`src/rtl/eb_fifo_ctrl_n.sv`:
```
// Elastic-buffer FIFO controller: req/ack on both sides, any DEPTH >= 2,
// occupancy count, almost-full/almost-empty flags and synchronous flush.
module eb_fifo_ctrl_n #(
  parameter int DEPTH  = 4,
  parameter int AW     = $clog2(DEPTH),
  parameter int CW     = $clog2(DEPTH + 1),
  parameter int AFULL  = DEPTH - 1,
  parameter int AEMPTY = 1
) (
  input  logic          clk,
  input  logic          reset_n,
  input  logic          t_req,
  output logic          t_ack,
  output logic          i_req,
  input  logic          i_ack,
  input  logic          flush,
  output logic [AW-1:0] wr_ptr,
  output logic [AW-1:0] rd_ptr,
  output logic          wen,
  output logic          ren,
  output logic [CW-1:0] count,
  output logic          almost_full,
  output logic          almost_empty
);

  localparam logic [AW-1:0] LAST = AW'(DEPTH - 1);
  localparam logic [CW-1:0] FULLC = CW'(DEPTH);
  localparam logic [CW-1:0] AF_C = CW'(AFULL);
  localparam logic [CW-1:0] AE_C = CW'(AEMPTY);

  logic [AW-1:0] wr_ptr_q, wr_ptr_d;
  logic [AW-1:0] rd_ptr_q, rd_ptr_d;
  logic [CW-1:0] count_q, count_d;
  logic          push, pop;

  always_ff @(posedge clk or negedge reset_n) begin
    if (!reset_n) begin
      wr_ptr_q <= '0;
      rd_ptr_q <= '0;
      count_q  <= '0;
    end else begin
      wr_ptr_q <= wr_ptr_d;
      rd_ptr_q <= rd_ptr_d;
      count_q  <= count_d;
    end
  end

  // Handshakes depend only on registered state and flush, never on the
  // partner's request, so no t_req->t_ack or i_ack->i_req path exists.
  always_comb begin
    t_ack = !flush && (count_q != FULLC);
    i_req = !flush && (count_q != '0);
    push  = t_req && t_ack;
    pop   = i_req && i_ack;
    wen   = push;
    ren   = pop;
    almost_full  = count_q >= AF_C;
    almost_empty = count_q <= AE_C;
    wr_ptr = wr_ptr_q;
    rd_ptr = rd_ptr_q;
    count  = count_q;
  end

  // Explicit wrap compare keeps non-power-of-two depths correct.
  always_comb begin
    wr_ptr_d = wr_ptr_q;
    rd_ptr_d = rd_ptr_q;
    count_d  = count_q;
    if (flush) begin
      wr_ptr_d = '0;
      rd_ptr_d = '0;
      count_d  = '0;
    end else begin
      if (push) begin
        wr_ptr_d = (wr_ptr_q == LAST) ? '0
                 : wr_ptr_q + AW'(1);
      end
      if (pop) begin
        rd_ptr_d = (rd_ptr_q == LAST) ? '0
                 : rd_ptr_q + AW'(1);
      end
      unique case ({push, pop})
        2'b10:   count_d = count_q + CW'(1);
        2'b01:   count_d = count_q - CW'(1);
        default: count_d = count_q;
      endcase
    end
  end

endmodule

```
`config.mk`:
```
export PLATFORM = ihp-sg13g2
export DESIGN_NAME = eb_fifo_ctrl_n
export DESIGN_NICKNAME = d
export VERILOG_FILES = /design/src/rtl/eb_fifo_ctrl_n.sv
export SDC_FILE = /design/constraint.sdc
export NUM_CORES = 1
export LEC_CHECK = 0
export BUFFER_PORTS_ARGS = -buffer_cell sg13g2_buf_4
export CAP_MARGIN = 10
export CORE_AREA = 25 25 88 91
export CTS_BUF_LIST = sg13g2_buf_16
export DETAILED_ROUTE_END_ITERATION = 8
export DIE_AREA = 0 0 113 116
export GPL_TIMING_DRIVEN = 0
export PLACE_DENSITY = 0.47
export SYNTH_ARGS = -nofsm -noshare
export SYNTH_HDL_FRONTEND = slang
export SYNTH_SLANG_ARGS = --single-unit
```
`constraint.sdc`:
```
create_clock -name clk -period 1.2 [get_ports clk]
set_clock_uncertainty 0.2 [all_clocks]
set_input_delay 0.24 -clock clk [delete_from_list [all_inputs] [get_ports clk]]
set_output_delay 0.24 -clock clk [all_outputs]
set_load 0.03 [all_outputs]
```
* Yosys cells after proc, flatten, opt, wreduce, memory -nomap -nowiden *
Cells that the tools add are included.

storage, ports and cells
  register bits = 7
  output and inout bits = 13
  logic and storage cells = 31

operators by class
  add/sub/neg operators = 4
  order comparisons = 2
  eq/ne operators = 5
  muxes and demuxes = 8
  reductions and logical operators = 9

operator list
  kind                   number
  $mux W2                6
  $eq A2 B2 Y1 const B   3
  $pmux W3 S2            1
  $reduce_bool A3 Y1     2
  $add A2 B1 Y2 const B  2
  $logic_and A1 B1 Y1    4
  $reduce_bool A2 Y1     2
  $add A3 B1 Y3 const B  1
  $ge A3 B2 Y1 const B   1
  $le A3 B1 Y1 const B   1
  $mux W3                1
  $ne A3 B3 Y1 const B   1
  $sub A3 B1 Y3 const B  1
  $eq A2 B1 Y1 const B   1
  $logic_not A1 Y1       1

* Logic depth before layout (Yosys ltp) *
Gate-level depths: netlist of run 1.

  depth after elaboration = 6
  mapped depth = 4
  mapped depth without buffers = 3

* Worst setup path before layout of run 1 *
No wires, ideal clock.

  path type = register -> output
  from = register count_q[1], in the netlist count[1]
  to = output port wen
  arrival = 0.796 ns
  data required time = 0.760 ns
  setup slack = -0.036 ns
  stages on the path, launching flop included = 5
  path through = dfrbpq_1 -> buf_8 -> nor2_2 -> a21o_1 -> nor2_1

on the way
  longest elaborated chain between the ends = 3

ends and longest elaborated chain
  item                    RTL line  source
  from (decl)             33        logic [CW-1:0] count_q, count_d;
  from (signal assigned)  44        count_q <= count_d;
  $ne A3 B3 Y1            51        t_ack = !flush && (count_q != FULLC);
  $logic_and A1 B1 Y1     51
  $logic_and A1 B1 Y1     53        push = t_req && t_ack;
  to (decl)               19        output logic wen,

Every way passes these cells.

* Worst setup path after layout of run 1 *
  from = register count_q[2], in the netlist count[2]
  to = output port wen

Same word-level chain as after synthesis.

==> results of run 1 <==
-- per-layer routing --
metal | wire length [um] | up-vias | track usage
Metal4 | 0 | 0 | 0
Metal1 | - | 278 | -
Metal3 | 1120 | 0 | 0.0482
Metal2 | 1110 | 219 | 0.0556
Metal5 | 0 | - | 0
-- state kept, by name, indices dropped and copies added, names as in the netlist --
signal and flops:
count 3, rd_ptr 2, wr_ptr 2
-- cell families after synthesis --
kind of cell           after synthesis  share of synthesized area
flip-flops                           7                      0.367
XOR/XNOR                             1                     0.0155
buffers and inverters                9                      0.132
AO/OA/AOI/OAI                       12                      0.130
multiplexers                         3                     0.0583
AND/OR/NAND/NOR                     28                      0.297
-- placed cells by master (no fill, tap or decap), types with 3 or more instances in the layout --
cell / synthesis / routed
a21oi_1: 6 / 6
buf_1: 1 / 8
buf_16: 0 / 3
buf_4: 0 / 15
buf_8: 4 / 8
dfrbpq_1: 7 / 4
dfrbpq_2: 0 / 3
inv_1: 4 / 4
mux2_1: 3 / 3
nor2_1: 7 / 6
nor2b_1: 3 / 3
nor4_1: 3 / 3
o21ai_1: 3 / 3
-- power groups by stage --
stage                     logic, mW  registers [mW]  clock network, mW
final                         0.149           0.344              0.453
after CTS                     0.145           0.344              0.457
after detailed placement      0.131           0.345                  0
after floorplan              0.0672           0.355                  0
after global routing          0.162           0.345              0.469
after global placement        0.127           0.345                  0
-- final cells by class --
class                   count  area share
repair buffers             30       0.279
multi-input cells          44       0.325
clock buffers               3      0.0923
flip-flops and latches      7       0.236
plain buffers               3      0.0480
clock inverters             1     0.00369
inverters                   4      0.0160
-- path summary, 6_finish.rpt --
kind / endpoint / slack (ns) / depth (start not counted)
max in group asynchronous: count[1] / 0.64 / 1
min in group asynchronous: count[0] / 0.14 / 1
worst max register to register: wr_ptr[0] / 0.08 / 6
worst max-delay path: wen / 0.002 / 5
worst min-delay path: count[1] / 0.10 / 2
worst min register to register: rd_ptr[1] / 0.11 / 2
-- timing repair --
item                                    in CTS  in global routing
cloned                                       0                  0
setup buffers                                3                  6
gates resized for setup                     16                  3
endpoints found under the setup margin       7                  3
hold endpoints to repair                     0                  0
pin swaps                                    4                  4
hold buffers                                 0                  0
==> metrics.cfg, run 1 <==
[finish]
fin_nets=98
fillers=256
post-route-util=0.368
diodes=0
layoutNonFillerInstCount=92
area_growth_pct=57.9
regArea_um2=348
multiInputGateArea_um2=479
drive_gt1_frac=0.413
finalInstanceArea_um2=1480

[power]
p_total_mw=0.945
clkPwrFrac=0.479
power.switching_mw=0.168
swShare=0.178
irDropWorstVdd_mv=14.1
p_seq_frac=0.364
p_leak_nw=174
power_frac_comb=0.157
power.internal_mw=0.777
pwr_density_cell_nw_per_um2=640

[route]
dr.pass1.iters=3
drc=0
vias=497
drt-vias-per-instance=5.40
drtIter0Drc=47
wl_per_cell_um=24.3
routed_wirelength_mm=2.23
ant_nets=0

[global_routing]
grt_pass1_vias=541
grt_usage=0.0258
grt_pass1_wl_mm=3.57
antenna_found_initial=0
gr-total-overflow=0
grt_max_degree=9

[clocking]
clk_latency_ns=0.12
cts_buffers=3
htreeDepth=1
cts_buffer_depth=2
cts_tree=done
cts_sinks=7
root_buffer=buf_16
path_clk_slew_ns=0.02

[worst_setup_path]
rr_startpoint=count[1]
critPathCaptureType=output port
worst-path-buf-inv=3
path_cells=buf_8, buf_8, a21o_1, nor2_2, buf_8
startpoint_type=flop
slowest_stage=dfrbpq_2
worstSetupPathType=flop to output port
critPathRequiredTime_ns=0.76
startpoint=count[2]
crit_top_cell=buf_8
crit_family=buffers and inverters
path_max_fanout=8
cp_data_arrival_time_ns=0.76
cpPeakStageDelay_ns=0.19

[synth]
syn_inst=60
synth.distinct_cells=25
yosysTopAreaCellShare=0.367
synth_seq_area_share=0.367
synth_commonest_cells=7 x dfrbpq_1, 7 x nor2_1, 6 x a21oi_1
ys.flop_type=dfrbpq_1
synth_area_leaders=dfrbpq_1 37%, buf_8 10%, a21oi_1 5.8%, mux2_1 5.8%, nor2_1 5.4%
ys_warn_count=1
syn-num-nets=65
yosysTopAreaCell=dfrbpq_1
syn_avg_cell_area_um2=15.6
synth_seq_cells=7
syn_area_um2=934

[timing]
setup_slack_ns=0.00218
whs_ns=0.104
worst_slew_pin_slew_ns=0.174
maxSlewViolCount=0
fmax_mhz=835
fin_setup_tns_ns=0
timing.final.setup_violations=0
relSlewSlack=0.931
fin_crit_ns=1.20
drv_fanout=0
finalCritPeriodShare=0.998
rsz0062_at_grt=true
hold_viol_final=0

[worst_hold_path]
min_from=flush
hold_path.class=primary input to flop

[flow_run]
cap_violations=0

[die]
top_level_ports=18
nWellTaps=0
rows=17
die_area_um2=13100
core_area_um2=4010
die_height_um=116
start_util=0.233
dieWidth_um=113

[placement]
place_congestion=0.494
dp.cells=81
dp_hpwl_mm=1.75
pre_cts_ws_ns=-0.155
placed_cell_area_um2=1210
port_buffers=16

[outcome]
outcome=complete, no violations

No activity file was read; power rests on OpenSTA's default activity.
==> run 2: changes to the inputs <==
--- a/config.mk
+++ b/config.mk
@@ -6,7 +6,7 @@
 export NUM_CORES = 1
 export LEC_CHECK = 0
 export BUFFER_PORTS_ARGS = -buffer_cell sg13g2_buf_4
-export CAP_MARGIN = 10
+export CAP_MARGIN = 30
 export CORE_AREA = 25 25 88 91
 export CTS_BUF_LIST = sg13g2_buf_16
 export DETAILED_ROUTE_END_ITERATION = 8
==> constraint.sdc (replaced) <==
create_clock -name clk -period 1.3 [get_ports clk]
set_clock_uncertainty 0.2 [all_clocks]
set_input_delay 0.26 -clock clk [delete_from_list [all_inputs] [get_ports clk]]
set_output_delay 0.26 -clock clk [all_outputs]
set_load 0.03 [all_outputs]
==> metrics.cfg, run 2 (synthesis results as in run 1) <==
[timing]
rsz0062_at_grt=false
setup_slack_ns=0.0612
hold_viol_final=0
maxSlewViolCount=0
finalCritPeriodShare=0.953
fin_setup_tns_ns=0
fmax_mhz=807
timing.final.setup_violations=0
worst_slew_pin_slew_ns=0.214
relSlewSlack=0.915
drv_fanout=0
fin_crit_ns=1.24

[global_routing]
busiest_layer=Metal2
grt_pass1_vias=522
gr-total-overflow=0
grt_usage=0.0244
use_metal4=0
grt_pass1_wl_mm=3.41
grt_use_metal2=0.0506
use_metal3=0.0470
grt_max_degree=9
antenna_found_initial=0

[die]
nWellTaps=0
dieWidth_um=113
rows=17
top_level_ports=18
die_height_um=116
die_area_um2=13100
core_area_um2=4010
start_util=0.233

[clocking]
path_clk_slew_ns=0.02
cts_buffer_depth=2
postCtsHoldBufs=0
cts_tree=done
htreeDepth=1
cts_buffers=3
cts_sinks=7
clk_latency_ns=0.12
root_buffer=buf_16

[finish]
fillers=278
drive_gt1_frac=0.409
final_cell_mix=17 x buf_4, 6 x nor2_1, 6 x a21oi_1
fin_nets=94
diodes=0
area_growth_pct=50.9
largest_reg_flops=3
final_common_cell=buf_4

[worst_setup_path]
worstSetupPathType=primary input to output port
critPathRequiredTime_ns=0.84
regToRegSetupSlack_ns=0.18
cp_data_arrival_time_ns=0.78
critPathCaptureType=output port
startpoint_type=primary input
path_max_fanout=8

[route]
drtIter0Drc=44
drt-vias-per-instance=5.42
ant_nets=0
drc=0
dr.pass1.iters=3
wl_per_cell_um=24.9
routed_wirelength_mm=2.19
vias=477

[placement]
port_buffers=16
place_congestion=0.493
dp_hpwl_mm=1.80
pre_cts_ws_ns=-0.0641

[power]
power_frac_comb=0.149
pwr_density_cell_nw_per_um2=613
swShare=0.178
power.internal_mw=0.711
irDropWorstVdd_mv=4.67
power.switching_mw=0.154
p_total_mw=0.864
clkPwrFrac=0.483
p_leak_nw=172
p_seq_frac=0.368

[worst_hold_path]
hold_path.class=flop to flop

[flow_run]
cap_violations=0

[outcome]
outcome=complete, no violations

==> run 2: critical path, cell delays in order <==
cell and delay [ns]:
buf_4 0.07, buf_1 0.10, buf_4 0.11, nor3_2 0.10, buf_4 0.13
==> run 2: final cells by class <==
type                            instances  area (um^2)  area share
Buffer                                  4         78.0      0.0553
Clock buffer                            3          136      0.0965
Clock inverter                          1         5.44     0.00386
Inverter                                4         21.8      0.0154
Multi-Input combinational cell         44          479       0.340
Sequential cell                         7          348       0.247
Timing Repair Buffer                   25          341       0.242
==> run 2: worst paths after layout <==
check,start,end,depth (start not counted)
setup / recovery,flush,ren,5
hold / removal,rd_ptr[1],rd_ptr[1],2
setup reg to reg,count[0],count[2],5
hold reg to reg,rd_ptr[1],rd_ptr[1],2
max in group asynchronous,reset_n,rd_ptr[1],1
min in group asynchronous,reset_n,wr_ptr[1],1
==> run 2: timing repair <==
| item | in CTS | in global routing |
|---|---|---|
| pin swaps | 1 | 3 |
| hold endpoints to repair | 0 | 0 |
| setup buffers | 1 | 3 |
| resized for setup | 9 | 6 |
| setup endpoints to repair | 4 | 3 |
==> run 2: power by group through the flow <==
stage                     Sequential, mW  Clock [mW]  Combinational [mW]
after CTS                          0.317       0.421               0.127
after detailed placement           0.318           0               0.122
after floorplan                    0.328           0              0.0615
after global placement             0.318           0               0.117
final                              0.318       0.418               0.129
after global routing               0.319       0.432               0.140
==> run 2: per-layer routing <==
layer   vias up  wire, um
Metal4        0         0
Metal2      208      1120
Metal5        -         0
Metal1      269         -
Metal3        0      1080
==> run 2: metrics by stage <==
stage	hold WS, ns	util	cell area, um^2	std cells
6_report	0.120	0.352	1410	88
5_1_grt	0.148	0.352	1410	88
4_1_cts	0.121	0.345	1380	86
3_5_place_dp	0.117	0.300	1200	81
3_3_place_gp	0.104	0.291	1170	76
2_1_floorplan	0.157	-	934	60
==> run 3: changes to the inputs <==
--- a/config.mk
+++ b/config.mk
@@ -5,6 +5,7 @@
 export SDC_FILE = /design/constraint.sdc
 export NUM_CORES = 1
 export LEC_CHECK = 0
+export ABC_AREA = 1
 export BUFFER_PORTS_ARGS = -buffer_cell sg13g2_buf_4
 export CAP_MARGIN = 30
 export CORE_AREA = 25 25 88 91
@@ -12,7 +13,7 @@
 export DETAILED_ROUTE_END_ITERATION = 8
 export DIE_AREA = 0 0 113 116
 export GPL_TIMING_DRIVEN = 0
-export PLACE_DENSITY = 0.47
+export PLACE_DENSITY = 0.42
 export SYNTH_ARGS = -nofsm -noshare
 export SYNTH_HDL_FRONTEND = slang
 export SYNTH_SLANG_ARGS = --single-unit
==> metrics.cfg, run 3 <==
[synth]
synth_seq_cells=7
syn-num-nets=59
syn_area_um2=746
synth_commonest_cells=9 x nand2_1, 8 x a21oi_1, 8 x inv_1
synth_seq_area_share=0.460
yosysTopAreaCell=dfrbpq_1
ys_warn_count=1
yosysMostFrequentCell=nand2_1
syn_avg_cell_area_um2=13.8
syn_inst=54
synth.distinct_cells=15
yosysTopAreaCellShare=0.460
ys.flop_type=dfrbpq_1
synth_area_leaders=dfrbpq_1 46%, a21oi_1 9.7%, nand2_1 8.8%, inv_1 5.8%, nand3_1 4.9%

[clocking]
cts_tree=done
cts_buffers=3
root_buffer=buf_16
clk_latency_ns=0.12
cts_buffer_depth=2
path_clk_slew_ns=0.02
cts_sinks=7
htreeDepth=1
postCtsHoldBufs=0

[timing]
relSlewSlack=0.906
fin_setup_tns_ns=0
drv_fanout=0
hold_viol_final=0
fin_crit_ns=1.27
fmax_mhz=788
rsz0062_at_grt=true
maxSlewViolCount=0
worst_slew_pin_slew_ns=0.236
timing.final.setup_violations=0
finalCritPeriodShare=0.976
whs_ns=0.0883

[global_routing]
grt_pass1_vias=417
antenna_found_initial=0
grt_max_degree=9
grt_usage=0.0198
gr-total-overflow=0
grt_pass1_wl_mm=2.71

[worst_setup_path]
reg2regPathDepth=11
critPathCaptureType=flop
cp_data_arrival_time_ns=1.07
worstSetupPathType=flop to flop
cpPeakStageDelay_ns=0.20
regToRegSetupSlack_ns=0.03
rr_startpoint=count[1]
path_max_fanout=5
slowest_stage=dfrbpq_2
path_cells=nor2_2, nand2_2, nand3_1, buf_2, nand2_2, buf_1, nand2_1, nand2_2, nand2_1, nand2_1, nor2b_2
reg2reg_to=count[2]
startpoint_type=flop
worst-path-buf-inv=2
critPathRequiredTime_ns=1.10
critical_path_depth=11
crit_family=simple AND/OR/NAND/NOR gates

[die]
die_area_um2=13100
dieWidth_um=113
core_area_um2=4010
top_level_ports=18
start_util=0.186
nWellTaps=0
die_height_um=116
rows=17

[worst_hold_path]
holdPathStages=1
min_from=rd_ptr[1]
min_to=rd_ptr[1]
hold_path.class=flop to flop

[finish]
drive_gt1_frac=0.400
final_cell_mix=16 x buf_4, 13 x buf_1, 9 x inv_1
multiInputGateArea_um2=348
diodes=0
largest_reg_flops=3
fin_nets=96
fillers=285
regArea_um2=348
area_growth_pct=72.0
final_common_cell=buf_4

[flow_run]
cap_violations=0

[route]
routed_wirelength_mm=1.85
vias=414
drc=0
drt-vias-per-instance=4.60
drtIter0Drc=17
ant_nets=0
wl_per_cell_um=20.5
dr.pass1.iters=2

[power]
p_leak_nw=178
pwr_density_cell_nw_per_um2=1130
irDropWorstVdd_mv=2.39

[placement]
dp_hpwl_mm=1.46
place_congestion=0.493
port_buffers=17

[outcome]
outcome=complete, no violations

==> run 3: changes by cell type in the layout (fill, tap and decap cells not counted), moves of 3 or more <==
cell and delta:
nand2_2 +5, nor4_1 -3, mux2_1 -3, nand2_1 +5
inv_1 +4, buf_1 +8, buf_8 -3, nor2b_1 -3
nor2_1 -3
==> run 3: how the worst max path moves through the flow <==
stage,slack (ns),startpoint,endpoint
after global placement,-0.06,flush,count[2]
after detailed placement,-0.08,flush,count[2]
after floorplan,-0.005,count[0],count[2]
after global routing,-0.06,count[0],count[2]
after CTS,0.002,count[1],count[2]
final,0.03,count[1],count[2]
==> run 3: timing repair <==
action,CTS,global route
pin swaps,1,6
gates resized for setup,0,3
setup buffers,6,9
endpoints found under the setup margin,2,4
==> run 3: cells by family after synthesis <==
group | share of synthesized area
compound gates | 0.161
mux | 0.0268
flops | 0.460
simple gates | 0.270
buf+inv | 0.0827
==> run 3: area by class of cell <==
| cell class | instances | share of cell area |
|---|---|---|
| Sequential cell | 7 | 0.272 |
| Inverter | 10 | 0.0481 |
| Clock buffer | 3 | 0.106 |
| Timing Repair Buffer | 32 | 0.298 |
| Multi-Input combinational cell | 37 | 0.272 |
| Clock inverter | 1 | 0.00424 |
==> run 3: worst reg2reg max path: cells and delay by family (launching register included) <==
kind / cells / stage delay [ns]
and+or+nand+nor: 9 / 0.56
buffers and inverters: 2 / 0.20
DFF: 1 / 0.20
==> run 3: power breakdown <==
| group | switching [mW] | internal [mW] | total [mW] |
|---|---|---|---|
| clock | 0.0793 | 0.337 | 0.417 |
| combinational | 0.299 | 0.268 | 0.568 |
| sequential | 0.0535 | 0.406 | 0.459 |
| total | 0.432 | 1.01 | 1.44 |
==> run 3: per-stage QoR <==
step	utilization	power [mW]	std cells	setup WS (ns)	instance area [um^2]
after global routing	0.320	1.52	90	-0.0556	1280
after floorplan	-	0.740	54	-0.00511	751
after CTS	0.295	1.40	81	0.00226	1180
after detailed placement	0.249	0.960	71	-0.0790	998
after global placement	0.249	0.958	71	-0.0607	998
final	0.320	1.44	90	0.0310	1280
==> run 3: per-layer routing <==
layer   vias to the layer above  routed length [um]  global-route usage
Metal1                      254                   -                   -
Metal2                      160                1080              0.0510
Metal3                        0                 772              0.0302
Metal4                        0                   0                   0
Metal5                        -                   0                   0
